File: src/rtl/rsm_pkg.sv
// Shared encodings for the RISC datapath: sequencer states, decoder opcode/op
// constants and the nsel/vsel selector codes used by decoder, datapath and sequencer.
package rsm_pkg;

  typedef enum logic [2:0] {
    ST_WAIT   = 3'd0,
    ST_DECODE = 3'd1,
    ST_GET_A  = 3'd2,
    ST_GET_B  = 3'd3,
    ST_EXEC   = 3'd4,
    ST_WR_REG = 3'd5,
    ST_WR_IMM = 3'd6
  } state_e;

  localparam logic [2:0] OPC_MOV = 3'b110;
  localparam logic [2:0] OPC_ALU = 3'b101;

  localparam logic [1:0] OP_MOV_IMM = 2'b10;
  localparam logic [1:0] OP_MOV_REG = 2'b00;
  localparam logic [1:0] OP_ADD     = 2'b00;
  localparam logic [1:0] OP_CMP     = 2'b01;
  localparam logic [1:0] OP_AND     = 2'b10;
  localparam logic [1:0] OP_MVN     = 2'b11;

  localparam logic [1:0] NSEL_RN = 2'b00;
  localparam logic [1:0] NSEL_RD = 2'b01;
  localparam logic [1:0] NSEL_RM = 2'b10;

  localparam logic [1:0] VSEL_C     = 2'b00;
  localparam logic [1:0] VSEL_IMM8  = 2'b10;

  typedef struct packed {
    logic [2:0] opcode;
    logic [1:0] op;
  } insn_t;

  function automatic logic is_cmp(insn_t i);
    return (i.opcode == OPC_ALU) && (i.op == OP_CMP);
  endfunction

  // MOV-reg and MVN pass B through the ALU with A forced to zero.
  function automatic logic is_b_only(insn_t i);
    return ((i.opcode == OPC_MOV) && (i.op == OP_MOV_REG)) ||
           ((i.opcode == OPC_ALU) && (i.op == OP_MVN));
  endfunction

endpackage

File: src/rtl/datapath_sequencer.sv
// Moore controller for the RISC datapath: one instruction per start pulse, w high when idle.
// Outputs decode only from state and the latched instruction; retired instructions are counted.
module datapath_sequencer
  import rsm_pkg::*;
#(
  parameter int CNT_W = 16
) (
  input  logic             clk,
  input  logic             reset,
  input  logic             s,
  input  logic [2:0]       opcode,
  input  logic [1:0]       op,
  output logic             w,
  output logic             loada,
  output logic             loadb,
  output logic             loadc,
  output logic             loads,
  output logic             asel,
  output logic             bsel,
  output logic [1:0]       vsel,
  output logic [1:0]       nsel,
  output logic             write,
  output logic             illegal,
  output logic [CNT_W-1:0] insn_count
);

  state_e           state_q, state_d;
  insn_t            insn_q;
  logic             illegal_q;
  logic [CNT_W-1:0] cnt_q;
  logic             retire;
  logic             set_illegal;
  logic             accept;

  assign accept = (state_q == ST_WAIT) && s;

  always_comb begin
    state_d     = state_q;
    retire      = 1'b0;
    set_illegal = 1'b0;
    case (state_q)
      ST_WAIT:   if (s) state_d = ST_DECODE;
      ST_DECODE: begin
        case (insn_q)
          {OPC_MOV, OP_MOV_IMM}: state_d = ST_WR_IMM;
          {OPC_MOV, OP_MOV_REG}: state_d = ST_GET_B;
          {OPC_ALU, OP_MVN}:     state_d = ST_GET_B;
          {OPC_ALU, OP_ADD},
          {OPC_ALU, OP_CMP},
          {OPC_ALU, OP_AND}:     state_d = ST_GET_A;
          default: begin
            state_d     = ST_WAIT;
            set_illegal = 1'b1;
          end
        endcase
      end
      ST_GET_A:  state_d = ST_GET_B;
      ST_GET_B:  state_d = ST_EXEC;
      ST_EXEC: begin
        if (is_cmp(insn_q)) begin
          state_d = ST_WAIT;
          retire  = 1'b1;
        end else begin
          state_d = ST_WR_REG;
        end
      end
      ST_WR_REG, ST_WR_IMM: begin
        state_d = ST_WAIT;
        retire  = 1'b1;
      end
      default:   state_d = ST_WAIT;
    endcase
  end

  always_ff @(posedge clk) begin
    if (!reset) begin
      state_q   <= ST_WAIT;
      insn_q    <= '0;
      illegal_q <= 1'b0;
      cnt_q     <= '0;
    end else begin
      state_q <= state_d;
      if (accept) begin
        insn_q    <= {opcode, op};
        illegal_q <= 1'b0;
      end
      if (set_illegal) illegal_q <= 1'b1;
      if (retire) cnt_q <= cnt_q + {{(CNT_W-1){1'b0}}, 1'b1};
    end
  end

  always_comb begin
    w     = 1'b0;
    loada = 1'b0;
    loadb = 1'b0;
    loadc = 1'b0;
    loads = 1'b0;
    asel  = 1'b0;
    bsel  = 1'b0;
    vsel  = VSEL_C;
    nsel  = NSEL_RN;
    write = 1'b0;
    case (state_q)
      ST_WAIT:  w = 1'b1;
      ST_GET_A: begin
        nsel  = NSEL_RN;
        loada = 1'b1;
      end
      ST_GET_B: begin
        nsel  = NSEL_RM;
        loadb = 1'b1;
      end
      ST_EXEC: begin
        loadc = 1'b1;
        asel  = is_b_only(insn_q);
        loads = is_cmp(insn_q);
      end
      ST_WR_REG: begin
        nsel  = NSEL_RD;
        vsel  = VSEL_C;
        write = 1'b1;
      end
      ST_WR_IMM: begin
        nsel  = NSEL_RN;
        vsel  = VSEL_IMM8;
        write = 1'b1;
      end
      default: ;
    endcase
  end

  assign illegal    = illegal_q;
  assign insn_count = cnt_q;

endmodule
File: config.mk
export PLATFORM = ihp-sg13g2
export DESIGN_NAME = datapath_sequencer
export DESIGN_NICKNAME = d
export VERILOG_FILES = /design/src/rtl/rsm_pkg.sv /design/src/rtl/datapath_sequencer.sv
export SDC_FILE = /design/constraint.sdc
export NUM_CORES = 1
export LEC_CHECK = 0
export BUFFER_PORTS_ARGS = -buffer_cell sg13g2_buf_2
export CAP_MARGIN = 25
export CORE_MARGIN = 20
export CORE_UTILIZATION = 39
export DETAILED_ROUTE_END_ITERATION = 10
export PLACE_DENSITY_LB_ADDON = 0.12
export SYNTH_ARGS = -nofsm -noshare
export SYNTH_HDL_FRONTEND = slang
export SYNTH_SLANG_ARGS = --single-unit
File: constraint.sdc
create_clock -name clk -period 1.22 [get_ports clk]
set_clock_uncertainty 0.1 [all_clocks]
set_input_delay 0.061 -clock clk [delete_from_list [all_inputs] [get_ports clk]]
set_output_delay 0.061 -clock clk [all_outputs]
set_load 0.005 [all_outputs]
==> reports/metrics.cfg <==
[run_status]
outcome = finished clean

[die]
num_rows = 20
coreArea_um2 = 6130
die_y_um = 122
fp.dieW_um = 122
start_util_pct = 42.3
boundaryPins = 37
die_area_um2 = 14800
n_tap_cell = 0

[synth]
syn-mean-instance-area_um2 = 15.5
synth_cell_types = 29
syn_inst = 168
synth_area_um2 = 2600
synth_top_area_cell = dfrbpq_1
yosysWarningCount = 1
synth_top_area_share_pct = 47.2
synth_area_leaders = dfrbpq_1 47%, o21ai_1 5.2%, nor2_1 5.0%
synth_seq_cells = 25
ys_seq_area_share_pct = 47.2

[routing]
via_count = 1319
drtPass1Iterations = 4
ant_nets = 0
wl_per_cell_um = 19.9
viasPerCell = 4.96
finalWirelength_um = 5300
drc = 0
drt-initial-drc-count = 38

[setup_path]
path_delay_family = simple AND/OR/NAND/NOR gates
critical_path_class = reg -> reg
worst-path-buf-inv = 2
critPathCaptureType = flip-flop
critical_path_required_ns = 1.20
slowest_delay_ns = 0.19
worstPathCellList = nor2b_2 > nand4_1 > buf_2 > inv_4 > o21ai_1 > nor2_1 > mux2_1
crit_fanout = 6
cp_slowest_cell = dfrbpq_1
worstPathArrival_ns = 1.13
cp-start-kind = flip-flop

[place]
place.port_buffers = 34
place_hpwl_um = 4270
dp_cells = 243
gp_congestion = 0.497

[sta]
fin_crit_sh_pct = 94.5
finalSetupViolations = 0
drv_fanout = 0
finalMaxSlewViolations = 0
period_minus_slack_ns = 1.15
hold_viol_final = 0
max_clock_freq_mhz = 867
holdWs_ns = 0.0376
rsz0062_at_grt = true
relSlewSlack_pct = 91.0
tightest_slew_ns = 0.225
tns_ns = 0

[clock_tree]
cts_buffers = 5
cts_root_buffer = buf_4
clock_latency_ns = 0.19
clk_pin_slew_ns = 0.05
cts.path.max_buffers = 2
clock_sinks = 25
cts_max_level = 2
cts_tree = done

[global_route]
grt_pass1_wl_um = 8560
grt_max_degree = 9
overflow = 0
grt_pass1_vias = 1359
antenna_found_initial = 0
grt_usage_pct = 5.20

[min_path]
holdCritPathClass = in -> reg

[power_and_ir_drop]
power_density_nw_per_um2 = 447
leakage_nw = 178
irDropWorstVdd_mv = 7.23
p_total_mw = 1.57

[final_layout]
layout-drive-gt1-share_pct = 24.1
instances_no_fill = 266
area_growth_pct = 34.9
diodes = 0
final_nets = 273

[job]
maxCapViolations = 0

## cell usage after synthesis
cell and n:
or3_1 1, nand2b_1 2, a21oi_1 11, buf_1 4, inv_4 2, mux2_1 2, dfrbpq_1 25, dlygate4sd2_1 1
nand4_1 6, nand2_1 17, buf_8 1, buf_2 2, and3_1 4, nor2b_2 2, tielo 1, nor4_1 4
nor2_1 18, and2_1 8, nor3_1 4, xnor2_1 4, nor3_2 1, xor2_1 9, nor2b_1 4, inv_1 8
o21ai_1 15, nand3_1 7, tiehi 1, a22oi_1 2, and4_1 2
## cell type report
type	count	area, um^2
tie cells	27	196
inverters	10	65.3
fillers	356	2630
clock inverters	3	16.3
repair buffers	73	657
clock buffers	5	72.6
flip-flops and latches	25	1240
multi-input cells	123	1260
## worst reg2reg max path, delay by kind of cell, from the launching register on
kind            cells  stage delay [ns]
buf+inv             2             0.15
mux                 1             0.17
flops               1             0.19
compound gates      1             0.11
simple gates        3             0.33
## what timing repair did
item | 4_1_cts | 5_1_grt
gates resized for setup | 1 | 15
hold buffers | 6 | 0
endpoints found under the setup margin | 4 | 18
endpoints found under the hold margin | 7 | 0
setup buffers | 1 | 8
cloned | 0 | 0
pin swaps | 1 | 7
## logic make-up after synthesis
logic type | Yosys count | share of synthesized area [%]
buffers and inverters | 18 | 5.80
multiplexers | 2 | 1.40
AO/OA/AOI/OAI | 28 | 9.92
XOR/XNOR | 13 | 7.27
other | 2 | 0.559
flip-flops | 25 | 47.2
AND/OR/NAND/NOR | 80 | 27.9
## metal layers
| metal | track usage (%) | wire length [um] | vias up |
|---|---|---|---|
| Metal5 | 0 | 0 | - |
| Metal4 | 0 | 47 | 0 |
| Metal3 | 7.85 | 2190 | 10 |
| Metal2 | 13.6 | 3060 | 557 |
| Metal1 | - | - | 752 |
## report_power, final
part	internal (mW)	switching (mW)	total (mW)
Clock	0.159	0.181	0.340
Combinational	0.0420	0.0529	0.0949
Sequential	1.12	0.00689	1.13
Total	1.33	0.241	1.57
## through the flow
stage               utilization [%]  setup WS, ns  instance area (um^2)
finish                         57.1        0.0670                  3500
global route                   57.1       -0.0209                  3500
CTS                            55.1       0.00934                  3380
detailed placement             51.9       -0.0117                  3180
global placement               51.9        0.0304                  3180
floorplan                         -       -0.0536                  2780
## placed cells by master, fill, tap and decap left out, drive strengths merged
cell type    netlist  final
nor2              18     18
a22oi              2      2
xor2               9      9
tiehi              1     25
dlygate4sd3        0      6
o21ai             15     15
xnor2              4      4
dfrbpq            25     25
nand2             17     17
buf                7     72
nor4               4      4
and4               2      2
nor3               5      5
a21oi             11     11
and2               8      8
nand3              7      7
nor2b              6      6
or3                1      1
nand2b             2      2
inv               10     13
and3               4      4
mux2               2      2
tielo              1      2
nand4              6      6
## state kept, by name, indices dropped and copies added (netlist names)
register and cells:
illegal 1, insn_count 16, insn_q 5, state_q 3
## path summary, 6_finish.rpt
check                 start  depth (start not counted)              to  slack, ns
setup / recovery  insn_q[4]                          7  insn_count[10]       0.07
hold / removal            s                          3      state_q[0]       0.04
setup reg to reg  insn_q[4]                          7  insn_count[10]       0.07
hold reg to reg     illegal                          2         illegal       0.21
No activity file was read; power rests on OpenSTA's default activity.
